==> config.mk <==
export PLATFORM = asap7
export DESIGN_NAME = ring_scan_display
export DESIGN_NICKNAME = d
export VERILOG_FILES = /design/src/rtl/ring_scan_pkg.sv /design/src/rtl/ring_scan_display_hex_to_seg7.sv /design/src/rtl/ring_scan_display.sv
export SDC_FILE = /design/constraint.sdc
export NUM_CORES = 1
export LEC_CHECK = 0
export ABC_CLOCK_PERIOD_IN_PS = 240
export BUFFER_PORTS_ARGS = -buffer_cell BUFx3_ASAP7_75t_R
export CAP_MARGIN = 20
export CORE_MARGIN = 1
export CORE_UTILIZATION = 38
export CORNER = BC
export DETAILED_ROUTE_END_ITERATION = 10
export GPL_TIMING_DRIVEN = 0
export HOLD_SLACK_MARGIN = 15.0
export PLACE_DENSITY_LB_ADDON = 0.12
export SLEW_MARGIN = 20
export SYNTH_ARGS = -nofsm -noshare
export SYNTH_HDL_FRONTEND = slang
export SYNTH_SLANG_ARGS = --single-unit
==> constraint.sdc <==
# times in ps, capacitances in fF
create_clock -name clk -period 240 [get_ports clk]
set_input_delay 24 -clock clk [delete_from_list [all_inputs] [get_ports clk]]
set_output_delay 24 -clock clk [all_outputs]
set_load 3 [all_outputs]
==> src/rtl/ring_scan_pkg.sv <==
// Shared types and constants for the ring-scanned four-digit hex display.
package ring_scan_pkg;

  typedef enum logic [1:0] {
    IDLE  = 2'd0,
    SCAN  = 2'd1,
    FAULT = 2'd2
  } state_t;

  // Segment patterns {g,f,e,d,c,b,a}, indexed by hex digit value (entry 15 first).
  localparam logic [15:0][6:0] SEG_TABLE = {
    7'h71, 7'h79, 7'h5E, 7'h39, 7'h7C, 7'h77, 7'h6F, 7'h7F,
    7'h07, 7'h7D, 7'h6D, 7'h66, 7'h4F, 7'h5B, 7'h06, 7'h3F
  };

  function automatic logic is_onehot(input logic [3:0] v);
    return (v != 4'd0) && ((v & (v - 4'd1)) == 4'd0);
  endfunction

  function automatic logic [3:0] rotl4(input logic [3:0] v);
    return {v[2:0], v[3]};
  endfunction

endpackage

==> src/rtl/ring_scan_display_hex_to_seg7.sv <==
// Combinational hex digit to seven-segment decoder.
module hex_to_seg7
  import ring_scan_pkg::*;
(
  input  logic [3:0] hex,
  output logic [6:0] seg
);

  assign seg = SEG_TABLE[hex];

endmodule

==> src/rtl/ring_scan_display.sv <==
// Drives a four-digit display from an external one-hot ring counter, counts
// rotations and traps illegal ring phases or steps.
module ring_scan_display
  import ring_scan_pkg::*;
#(
  parameter int ROT_W = 8
) (
  input  logic             clk,
  input  logic             reset,
  input  logic [3:0]       ring_q,
  input  logic             load_valid,
  input  logic [15:0]      load_data,
  output logic             load_ready,
  output logic [3:0]       an,
  output logic [6:0]       seg,
  output logic [ROT_W-1:0] rot_count,
  output logic             fault
);

  state_t      state;
  logic [15:0] data;
  logic [3:0]  prev_q;
  logic        rec_armed;
  logic [3:0]  digit;
  logic [6:0]  dec_seg;
  logic        transfer;
  logic        ring_ok;
  logic        step_ok;

  assign load_ready = !reset && (state != FAULT);
  assign transfer   = load_valid && load_ready;
  assign ring_ok    = is_onehot(ring_q);
  assign step_ok    = ring_ok && ((ring_q == prev_q) || (ring_q == rotl4(prev_q)));

  // Pick the stored digit that the current ring phase points at.
  always_comb begin
    digit = data[3:0];
    if (ring_q[3])      digit = data[15:12];
    else if (ring_q[2]) digit = data[11:8];
    else if (ring_q[1]) digit = data[7:4];
  end

  hex_to_seg7 u_hex_to_seg7 (
    .hex (digit),
    .seg (dec_seg)
  );

  // State machine, data capture, rotation counting and registered display outputs.
  // Recovery from FAULT needs two one-hot edges counted from inside FAULT;
  // rec_armed remembers the first of them.
  always_ff @(posedge clk) begin
    if (reset) begin
      state     <= IDLE;
      data      <= '0;
      prev_q    <= 4'b0001;
      an        <= '0;
      seg       <= '0;
      rot_count <= '0;
      fault     <= 1'b0;
      rec_armed <= 1'b0;
    end else begin
      prev_q <= ring_q;
      an     <= '0;
      seg    <= '0;
      case (state)
        IDLE: begin
          fault     <= 1'b0;
          rec_armed <= 1'b0;
          if (transfer) begin
            data      <= load_data;
            rot_count <= '0;
            state     <= SCAN;
          end
        end
        SCAN: begin
          if (transfer) begin
            data      <= load_data;
            rot_count <= '0;
          end else if ((prev_q == 4'b1000) && (ring_q == 4'b0001) && (rot_count != '1)) begin
            rot_count <= rot_count + ROT_W'(1);
          end
          if (!step_ok) begin
            state     <= FAULT;
            fault     <= 1'b1;
            rec_armed <= 1'b0;
          end else begin
            an  <= ring_q;
            seg <= dec_seg;
          end
        end
        FAULT: begin
          if (ring_ok && rec_armed) begin
            state     <= SCAN;
            fault     <= 1'b0;
            rec_armed <= 1'b0;
          end else begin
            rec_armed <= ring_ok;
          end
        end
        default: begin
          state     <= IDLE;
          fault     <= 1'b0;
          rec_armed <= 1'b0;
        end
      endcase
    end
  end

endmodule
==> results of run 1 <==
## final timing paths
path	startpoint	to	slack [ps]	cells past startpoint
setup / recovery	state[1]	rot_count[0]	31	6
hold / removal	load_data[2]	data[2]	18	3
setup reg to reg	state[1]	rot_count[0]	31	6
hold reg to reg	data[2]	data[2]	53	2
## layout make-up
type                       count  area, um^2  area share, %
inverter                      35        1.62           3.85
timing repair buffer          74        5.98           14.2
sequential                    43        12.5           29.8
buffer                        15        1.59           3.78
tap                           68        1.98           4.71
clock buffer                   8       0.671           1.59
multi-input combinational    167        17.7           42.1
## kinds of logic after synthesis
kind of cell | count (synthesis)
AO/OA/AOI/OAI | 66
buffers and inverters | 50
flip-flops | 43
AND/OR/NAND/NOR | 89
adder cells (fa/ha/maj) | 1
XOR/XNOR | 11
## placed cells by master, fill, tap and decap left out, types with 2 or more instances in the layout
| cell type | count |
|---|---|
| BUFx2 | 47 |
| BUFx3 | 43 |
| DFFHQNx1 | 43 |
| INVx1 | 33 |
| OA211x2 | 29 |
| NAND2x1 | 26 |
| OR3x1 | 13 |
| OR2x2 | 11 |
| AND2x2 | 10 |
| AO21x1 | 10 |
| OA21x2 | 9 |
| OAI21x1 | 9 |
| XNOR2x2 | 9 |
| AND3x1 | 8 |
| OR4x1 | 5 |
| AO32x1 | 5 |
| NOR2x1 | 4 |
| BUFx6f | 3 |
| AND4x1 | 3 |
| BUFx4f | 3 |
| AOI21x1 | 2 |
| NOR2x2 | 2 |
| XNOR2x1 | 2 |
## per-stage QoR
| step | power [W] | cells |
|---|---|---|
| finish | 0.000571 | 410 |
| global route | 0.000587 | 410 |
| CTS | 0.000575 | 410 |
| detailed placement | 0.000428 | 368 |
| global placement | 0.000428 | 368 |
| floorplan | 0.000406 | 260 |
## worst max-delay path, delay by kind of cell, from the launching register on
kind,cells,cell delay [ps]
flops,1,47
buf+inv,1,21
simple gates,3,90
compound gates,2,42
## power groups by stage
stage | Combinational (W) | Sequential [W] | Clock (W)
after global placement | 0.000127 | 0.000300 | 0
after global routing | 0.000146 | 0.000291 | 0.000151
final | 0.000139 | 0.000290 | 0.000142
after floorplan | 0.000107 | 0.000299 | 0
after detailed placement | 0.000127 | 0.000300 | 0
after CTS | 0.000140 | 0.000290 | 0.000145
## sequential cells by signal, indices dropped and copies added, names as in the netlist
name       count
seg            7
state          2
rec_armed      1
rot_count      8
prev_q         4
an             4
fault          1
data          16
## per-layer routing
metal  track usage [%]  vias to the layer above  wire [um]
M1                   -                     1045          -
M4                2.24                       29         49
M3                12.1                      102        293
M2                15.0                     1268        274
M6                   0                        0          0
M5                2.32                        0         28
M7                   0                        -          0
==> run_results.csv, run 1 <==
group,metric,value,unit
logic_synthesis,yosys.area_share.simple,25.0,%
cts,clk_path_buf_depth,2,
logic_synthesis,synth_comb_area_leader,"simple AND/OR/NAND/NOR gates",
cts,path_clk_slew,29,ps
logic_synthesis,syn-cell-area,33.4,um^2
sta,rsz0062_at_grt,"no",
logic_synthesis,synth_top_area_cell,"DFFHQNx1",
placed_design,placed_area,38.9,um^2
logic_synthesis,synth_adder_area_share,0.392,%
logic_synthesis,yosysSeqAreaShare,37.5,%
power,seqPwrFrac,50.8,%
logic_synthesis,synth_ff_type,"DFFHQNx1",
detailed_routing,vias,2444,
power,ir_drop,3.73,mV
final_layout,n_fill_cell,456,
sta,tightest_slew,50.4,ps
final_layout,layout.nets,364,
critical_path,worstSetupEndpointType,"register",
floorplan,core_area,85.8,um^2
flow_run,max_cap_viol_count,0,
floorplan,io_pins,44,
critical_path,critical_path_class,"register to register",
sta,fin_hold_ws,18.2,ps
critical_path,crit_slowest_cell,"DFFHQNx1",
final_layout,design_area,42.1,um^2
logic_synthesis,synth_area_leaders,"DFFHQNx1 (37%), OA211x2 (10%), NAND2x1 (6.8%)",
sta,finalSetupViolCount,0,
critical_path,worstPathRequired,273,ps
detailed_routing,drtAntennaViolNets,0,
detailed_routing,first_pass_iters,4,
hold_path,hold_path_class,"input pin to register",
logic_synthesis,synth_xor_area_share,5.36,%
detailed_routing,via_per_inst,5.96,
sta,fin_crit_sh,87.0,%
logic_synthesis,synth_common_cells,"DFFHQNx1 (43), INVx1 (33), OA211x2 (29)",
power,swShare,28.0,%
grt,grt_pass1_vias,2391,
detailed_routing,wl_per_cell,1.58,um
power,powerDensity,13600,nW/um^2
power,p_clk_share,24.8,%
sta,fin_tns_setup,0,ps
final_layout,drive_gt1_share,51.8,%
sta,hold_viol,0,
cts,cts_num_sinks,43,
grt,grt_max_degree,13,
critical_path,critical_path_peak_fanout,8,
power,combPwrFrac,24.4,%
logic_synthesis,ys_types,36,
sta,maxSlewHeadroom,84.2,%
sta,finalMaxSlewViolations,0,
power,p_leak,28.0,nW
cts,cts_buffers,5,
critical_path,crit_arrival,241,ps
detailed_routing,drc_errors,0,
cts,cts_tree,"done",
logic_synthesis,yosysMostFrequentCell,"DFFHQNx1",
final_layout,post-route-util,49.1,%
cts,htree_levels,2,
logic_synthesis,ys_warn_count,1,
logic_synthesis,syn_nets,283,
critical_path,critPathLaunchType,"register",
placed_design,dp_slack,33.1,ps
logic_synthesis,ys_ff_latch,43,
floorplan,die_w,11.4,um
floorplan,initial_core_util,39.0,%
floorplan,die_h,11.4,um
floorplan,rows,34,
logic_synthesis,syn_inst,260,
cts,cts_resized,0,
cts,cts_setup_buffers,0,
placed_design,gp_congestion,0.511,
detailed_routing,drt_iter0_drc,49,
final_layout,diodes,0,
sta,setup_ws,31.3,ps
power,internal_power,0.000411,W
outcome,status,"complete, no violations",
detailed_routing,routed_wl,646,um
sta,period_minus_slack,209,ps
critical_path,path_cells,"INVx1 > NOR2x1 > OA21x2 > AND5x1 > AND3x1 > AO21x1",
sta,skew,3.73,ps
cts,clk_latency,40,ps
grt,grt_usage,6.45,%
placed_design,placement.io_buffers,40,
logic_synthesis,async_flop_share,0,%
grt,grt_remaining_overflow,0,
power,p_switching,0.000160,W
logic_synthesis,synth_top_area_share,37.5,%
logic_synthesis,syn_avg_cell_area,0.129,um^2
cts,cts-hold-fix-buffers,34,
grt,grt_pass1_wl,1050,um
sta,fmax,4790,MHz
critical_path,crit_path_max_incr_delay,47,ps
final_layout,area_delta_synth_final,25.8,%
placed_design,dp_hpwl,466,um
floorplan,die_area,130,um^2
logic_synthesis,synth_compound_area_share,22.2,%
cts,cts_root_buf,"BUFx2",
No activity file was read; power rests on OpenSTA's default activity.
==> run 2, diff against run 1 <==
--- a/config.mk
+++ b/config.mk
@@ -8,6 +8,8 @@
 export ABC_CLOCK_PERIOD_IN_PS = 240
 export BUFFER_PORTS_ARGS = -buffer_cell BUFx3_ASAP7_75t_R
 export CAP_MARGIN = 20
+export CELL_PAD_IN_SITES_DETAIL_PLACEMENT = 1
+export CELL_PAD_IN_SITES_GLOBAL_PLACEMENT = 1
 export CORE_MARGIN = 1
 export CORE_UTILIZATION = 38
 export CORNER = BC
==> run 2 against run 1 <==
Compared with the run above: global-route usage rose by 0.50 points; register-to-register slack barely moved; power fell by 3.1%; die area did not move; combinational power barely moved; final cell count did not move; utilization fell by 0.10 points; hold slack got worse by 0.51 ps; worst setup slack got worse by 1.0 ps; sequential power barely moved.
==> run_results.csv, run 2 (synthesis results as in run 1) <==
group,metric,value,unit
hold_path,min_to,"data[1]",
final_layout,top_register,"data",
power,power.total,0.000553,W
power,seqPwrFrac,52.4,%
final_layout,largestRegisters,"data x16, rot_count x8, seg x7",
critical_path,reg2reg_from,"state[1]",
hold_path,hp-start,"load_data[1]",
grt,grt_pass1_vias,2541,
power,swShare,28.8,%
sta,skew,4.59,ps
cts,cts_tree,"done",
power,internal_power,0.000394,W
final_layout,diodes,0,
final_layout,layout.nets,365,
sta,fmax,4770,MHz
detailed_routing,drtAntennaViolNets,0,
detailed_routing,routed_wl,680,um
critical_path,r2r-end,"rot_count[0]",
cts,cts-hold-fix-buffers,34,
final_layout,largest_register_ffs,16,
floorplan,rows,34,
detailed_routing,drt_iter0_drc,61,
critical_path,ff2ff_path_depth,6,
floorplan,io_pins,44,
final_layout,area_delta_synth_final,25.5,%
placed_design,placement.io_buffers,40,
cts,cts_resized,0,
critical_path,crit_arrival,242,ps
detailed_routing,via_per_inst,6.20,
final_layout,layout_common_cells,"BUFx2 (48), BUFx3 (43), DFFHQNx1 (43)",
cts,path_clk_slew,29,ps
power,ir_drop,3.64,mV
critical_path,critPathLaunchType,"register",
sta,finalSetupViolCount,0,
placed_design,dp_hpwl,505,um
placed_design,gp_congestion,0.520,
hold_path,hold_path_class,"input pin to register",
cts,cts_buffers,5,
detailed_routing,drc_errors,0,
flow_run,max_cap_viol_count,0,
power,p_leak,27.9,nW
cts,cts_num_sinks,43,
sta,fin_tns_setup,0,ps
power,powerDensity,13200,nW/um^2
sta,fin_crit_sh,87.4,%
sta,tightest_slew,51.2,ps
detailed_routing,wl_per_cell,1.66,um
detailed_routing,first_pass_iters,2,
grt,grt_usage,6.96,%
critical_path,ff2ff_setup_slack,30,ps
sta,finalMaxSlewViolations,0,
detailed_routing,vias,2542,
power,combPwrFrac,25.4,%
critical_path,worstPathRequired,273,ps
power,p_clk_share,22.2,%
critical_path,critical_path_peak_fanout,8,
floorplan,die_h,11.4,um
sta,rsz0062_at_grt,"no",
hold_path,whs_path_depth,3,
grt,grt_remaining_overflow,0,
cts,clk_latency,41,ps
floorplan,core_area,85.8,um^2
cts,clk_path_buf_depth,2,
grt,grt_pass1_wl,1130,um
outcome,status,"complete, no violations",
critical_path,critical_path_class,"register to register",
final_layout,final_common_cell,"BUFx2",
cts,cts_setup_buffers,0,
power,p_switching,0.000159,W
floorplan,die_w,11.4,um
cts,htree_levels,2,
final_layout,drive_gt1_share,51.8,%
floorplan,initial_core_util,39.0,%
grt,grt_max_degree,13,
cts,cts_root_buf,"BUFx2",
critical_path,worstSetupEndpointType,"register",
sta,hold_viol,0,
sta,maxSlewHeadroom,84.0,%
floorplan,die_area,130,um^2
sta,period_minus_slack,210,ps
## run 2: cell count changes in the layout (fill, tap and decap cells not counted)
cell | before | now
INVx3 | 0 | 1
BUFx4f | 3 | 1
BUFx2 | 47 | 48
## run 2: worst max path at each step
stage,from,endpoint,slack [ps]
global route,state[1],rot_count[0],19
finish,state[1],rot_count[0],30
floorplan,state[1],rot_count[0],48
CTS,state[1],rot_count[0],31
detailed placement,state[1],rot_count[0],32
global placement,state[1],rot_count[0],30
## run 2: per-stage QoR
step	area [um^2]	hold slack [ps]	cells	utilization (%)	setup WS [ps]
final	42.0	17.6	410	49.0	30.2
after global routing	42.0	15.7	410	49.0	19.4
after CTS	41.9	16.7	409	48.9	30.7
after detailed placement	38.9	43.2	368	45.4	31.7
after global placement	38.9	43.0	368	45.4	30.1
after floorplan	33.4	35.1	260	-	48.0
## run 2: metal layers
layer	GRT usage (%)	up-vias	wire length [um]
M2	16.2	1376	301
M6	0	0	0
M3	13.1	93	307
M5	1.92	0	20
M7	0	-	0
M4	2.84	27	51
M1	-	1046	-
## run 2: power groups by stage
| stage | clock network (W) | registers [W] | logic [W] |
|---|---|---|---|
| 6_report | 0.000123 | 0.000290 | 0.000141 |
| 5_1_grt | 0.000133 | 0.000291 | 0.000147 |
| 4_1_cts | 0.000126 | 0.000290 | 0.000141 |
| 3_5_place_dp | 0 | 0.000300 | 0.000128 |
| 3_3_place_gp | 0 | 0.000300 | 0.000127 |
| 2_1_floorplan | 0 | 0.000299 | 0.000107 |
## run 2: worst max-delay path, stage by stage (launching register included)
cell and delay [ps]:
DFFHQNx1 47, INVx1 20, NOR2x1 29, OA21x2 30, AND5x1 41, AND3x1 20, AO21x1 12
## run 2: final cells by class
| class | instances | area, um^2 |
|---|---|---|
| multi-input combinational | 167 | 17.7 |
| tap | 68 | 1.98 |
| timing repair buffer | 75 | 6.05 |
| sequential | 43 | 12.5 |
| inverter | 35 | 1.62 |
| buffer | 15 | 1.59 |
| clock inverter | 1 | 0.0729 |
| clock buffer | 6 | 0.437 |
| fill | 600 | 43.8 |
==> run 3, diff against run 2 <==
--- a/config.mk
+++ b/config.mk
@@ -5,6 +5,7 @@
 export SDC_FILE = /design/constraint.sdc
 export NUM_CORES = 1
 export LEC_CHECK = 0
+export ABC_AREA = 1
 export ABC_CLOCK_PERIOD_IN_PS = 240
 export BUFFER_PORTS_ARGS = -buffer_cell BUFx3_ASAP7_75t_R
 export CAP_MARGIN = 20
@@ -16,7 +17,7 @@
 export DETAILED_ROUTE_END_ITERATION = 10
 export GPL_TIMING_DRIVEN = 0
 export HOLD_SLACK_MARGIN = 15.0
-export PLACE_DENSITY_LB_ADDON = 0.12
+export PLACE_DENSITY = 0.78
 export SLEW_MARGIN = 20
 export SYNTH_ARGS = -nofsm -noshare
 export SYNTH_HDL_FRONTEND = slang
==> run 3 against run 2 <==
Compared with the run above: sequential power grew 3%; routed wire length grew 13%; flip-flop and latch count is the same; first-iteration DRC count grew 9.8%; largest power group unchanged.
==> run_results.csv, run 3 <==
group,metric,value,unit
outcome,status,"complete, no violations",
power,powerDensity,12900,nW/um^2
power,internal_power,0.000423,W
grt,grt_remaining_overflow,0,
critical_path,worstSetupEndpointType,"register",
floorplan,die_w,12.2,um
critical_path,r2r-end,"rot_count[2]",
hold_path,min_to,"data[15]",
floorplan,core_area,101,um^2
sta,finalSetupViolCount,0,
critical_path,crit_arrival,228,ps
final_layout,final_common_cell,"NAND2x1",
cts,cts_buffers,5,
sta,finalMaxSlewViolations,0,
sta,fin_hold_ws,18.1,ps
sta,tightest_slew,66.0,ps
logic_synthesis,syn_avg_cell_area,0.121,um^2
critical_path,worstPathRequired,270,ps
logic_synthesis,ys_ff_latch,43,
logic_synthesis,ys_warn_count,1,
power,seqPwrFrac,47.3,%
final_layout,largestRegisters,"data x16, rot_count x8, seg x7",
logic_synthesis,synth_top_area_cell,"DFFHQNx1",
floorplan,die_h,12.2,um
logic_synthesis,async_flop_share,0,%
logic_synthesis,syn_nets,347,
floorplan,rows,37,
final_layout,largest_register_ffs,16,
detailed_routing,drt_iter0_drc,67,
final_layout,layout.nets,435,
critical_path,critPathLaunchType,"register",
detailed_routing,wl_per_cell,1.58,um
logic_synthesis,synth_ff_type,"DFFHQNx1",
placed_design,gp_congestion,0.521,
grt,grt_usage,6.71,%
logic_synthesis,syn_inst,324,
critical_path,ff2ff_setup_slack,42,ps
placed_design,dpl.cell_count,439,
cts,cts_root_buf,"BUFx2",
sta,skew,4.25,ps
floorplan,io_pins,44,
detailed_routing,drtAntennaViolNets,0,
cts,cts_tree,"done",
hold_path,hp-start,"load_data[15]",
grt,grt_pass1_vias,2909,
hold_path,hold_path_class,"input pin to register",
final_layout,top_register,"data",
cts,clk_latency,42,ps
critical_path,ff2ff_path_depth,8,
sta,fmax,5060,MHz
sta,hold_viol,0,
cts,clk_path_buf_depth,2,
detailed_routing,first_pass_iters,2,
final_layout,layout_common_cells,"NAND2x1 (53), BUFx2 (52), NOR2x1 (49)",
power,combPwrFrac,29.7,%
sta,rsz0062_at_grt,"no",
power,p_clk_share,23.0,%
final_layout,area_delta_synth_final,23.7,%
sta,maxSlewHeadroom,79.4,%
placed_design,placement.io_buffers,41,
critical_path,critical_path_class,"register to register",
detailed_routing,drc_errors,0,
grt,grt_max_degree,13,
logic_synthesis,syn-cell-area,39.3,um^2
logic_synthesis,synth_top_area_share,31.9,%
detailed_routing,routed_wl,768,um
logic_synthesis,yosysMostFrequentCell,"NAND2x1",
cts,cts_num_sinks,43,
final_layout,diodes,0,
sta,fin_crit_sh,82.4,%
sta,fin_tns_setup,0,ps
grt,grt_pass1_wl,1300,um
logic_synthesis,yosysSeqAreaShare,31.9,%
critical_path,critical_path_peak_fanout,7,
cts,cts_resized,0,
logic_synthesis,ys_types,26,
cts,htree_levels,2,
final_layout,instances_no_fill,487,
final_layout,post-route-util,48.2,%
power,p_leak,30.0,nW
placed_design,dp_hpwl,584,um
critical_path,reg2reg_from,"state[1]",
logic_synthesis,synth_area_leaders,"DFFHQNx1 (32%), NAND2x1 (12%), NOR2x1 (11%)",
floorplan,initial_core_util,39.0,%
power,swShare,32.8,%
detailed_routing,via_per_inst,5.71,
flow_run,max_cap_viol_count,0,
final_layout,drive_gt1_share,39.7,%
hold_path,whs_path_depth,4,
detailed_routing,vias,2781,
logic_synthesis,synth_common_cells,"NAND2x1 (53), NOR2x1 (49), INVx1 (48)",
cts,path_clk_slew,29,ps
power,p_switching,0.000206,W
power,ir_drop,3.97,mV
detailed_routing,routed-wl-m3,394,um
detailed_routing,wl_m4,41,um
floorplan,die_area,148,um^2
detailed_routing,wl_m2,300,um
sta,period_minus_slack,198,ps
==> run 3: changes by cell type in the layout (fill, tap and decap cells not counted), moves of 6 or more <==
cell,delta
NAND2x1,+27
AND3x1,-7
OR2x2,-8
INVx1,+15
OR3x1,-13
OAI21x1,+9
NOR2x1,+45
AO21x1,-6
OA21x2,+16
OA211x2,-24
AOI21x1,+25
==> run 3: power groups by stage <==
stage	logic [W]	clock network, W	registers [W]
global placement	0.000171	0	0.000308
floorplan	0.000145	0	0.000307
finish	0.000187	0.000145	0.000298
global route	0.000196	0.000156	0.000299
detailed placement	0.000173	0	0.000308
CTS	0.000184	0.000148	0.000298
==> run 3: stage by stage <==
stage	power (W)	area (um^2)	setup WS, ps
5_1_grt	0.000652	48.6	30.2
3_3_place_gp	0.000479	45.0	45.4
6_report	0.000629	48.6	42.2
2_1_floorplan	0.000453	39.3	61.1
3_5_place_dp	0.000481	45.0	44.5
4_1_cts	0.000630	47.9	41.6
==> run 3: worst max-delay path by stage <==
stage	from	end	slack, ps	cells after the start
after floorplan	state[1]	rot_count[0]	61	8
after CTS	state[1]	rot_count[2]	42	8
final	state[1]	rot_count[2]	42	8
after detailed placement	ring_q[1]	seg[3]	44	8
after global placement	ring_q[1]	seg[2]	45	8
after global routing	state[1]	rot_count[2]	30	8
==> run 3: critical path: stages, from the launching register on <==
cell      delay (ps)
DFFHQNx1          48
INVx1             14
NAND2x1           13
AND3x1            15
NAND2x1           17
INVx1             18
AOI21x1           36
NAND2x1           13
AOI21x1           10
==> run 3: cell type report <==
type | instances | area (um^2)
repair buffers | 81 | 6.50
multi-input cells | 220 | 23.3
fillers | 720 | 52.3
inverters | 51 | 2.42
plain buffers | 10 | 1.08
flip-flops and latches | 43 | 12.5
clock buffers | 8 | 0.671
well taps | 74 | 2.16
==> run 3: kinds of logic after synthesis <==
family	Yosys count	synth area share, %
AO/OA/AOI/OAI	79	22.2
flip-flops	43	31.9
XOR/XNOR	14	5.71
AND/OR/NAND/NOR	127	31.2
buffers and inverters	61	8.91
==> run 3: what timing repair did <==
action,4_1_cts,5_1_grt
hold buffers,30,10
endpoints found under the hold margin,33,10
setup buffers,0,0
==> run 3: layer usage <==
metal | global-route usage, % | share of wire (%)
M7 | 0 | 0
M6 | 0 | 0
M5 | 2.35 | 4.2
M4 | 2.46 | 5.3
M3 | 14.1 | 51
M2 | 13.8 | 39
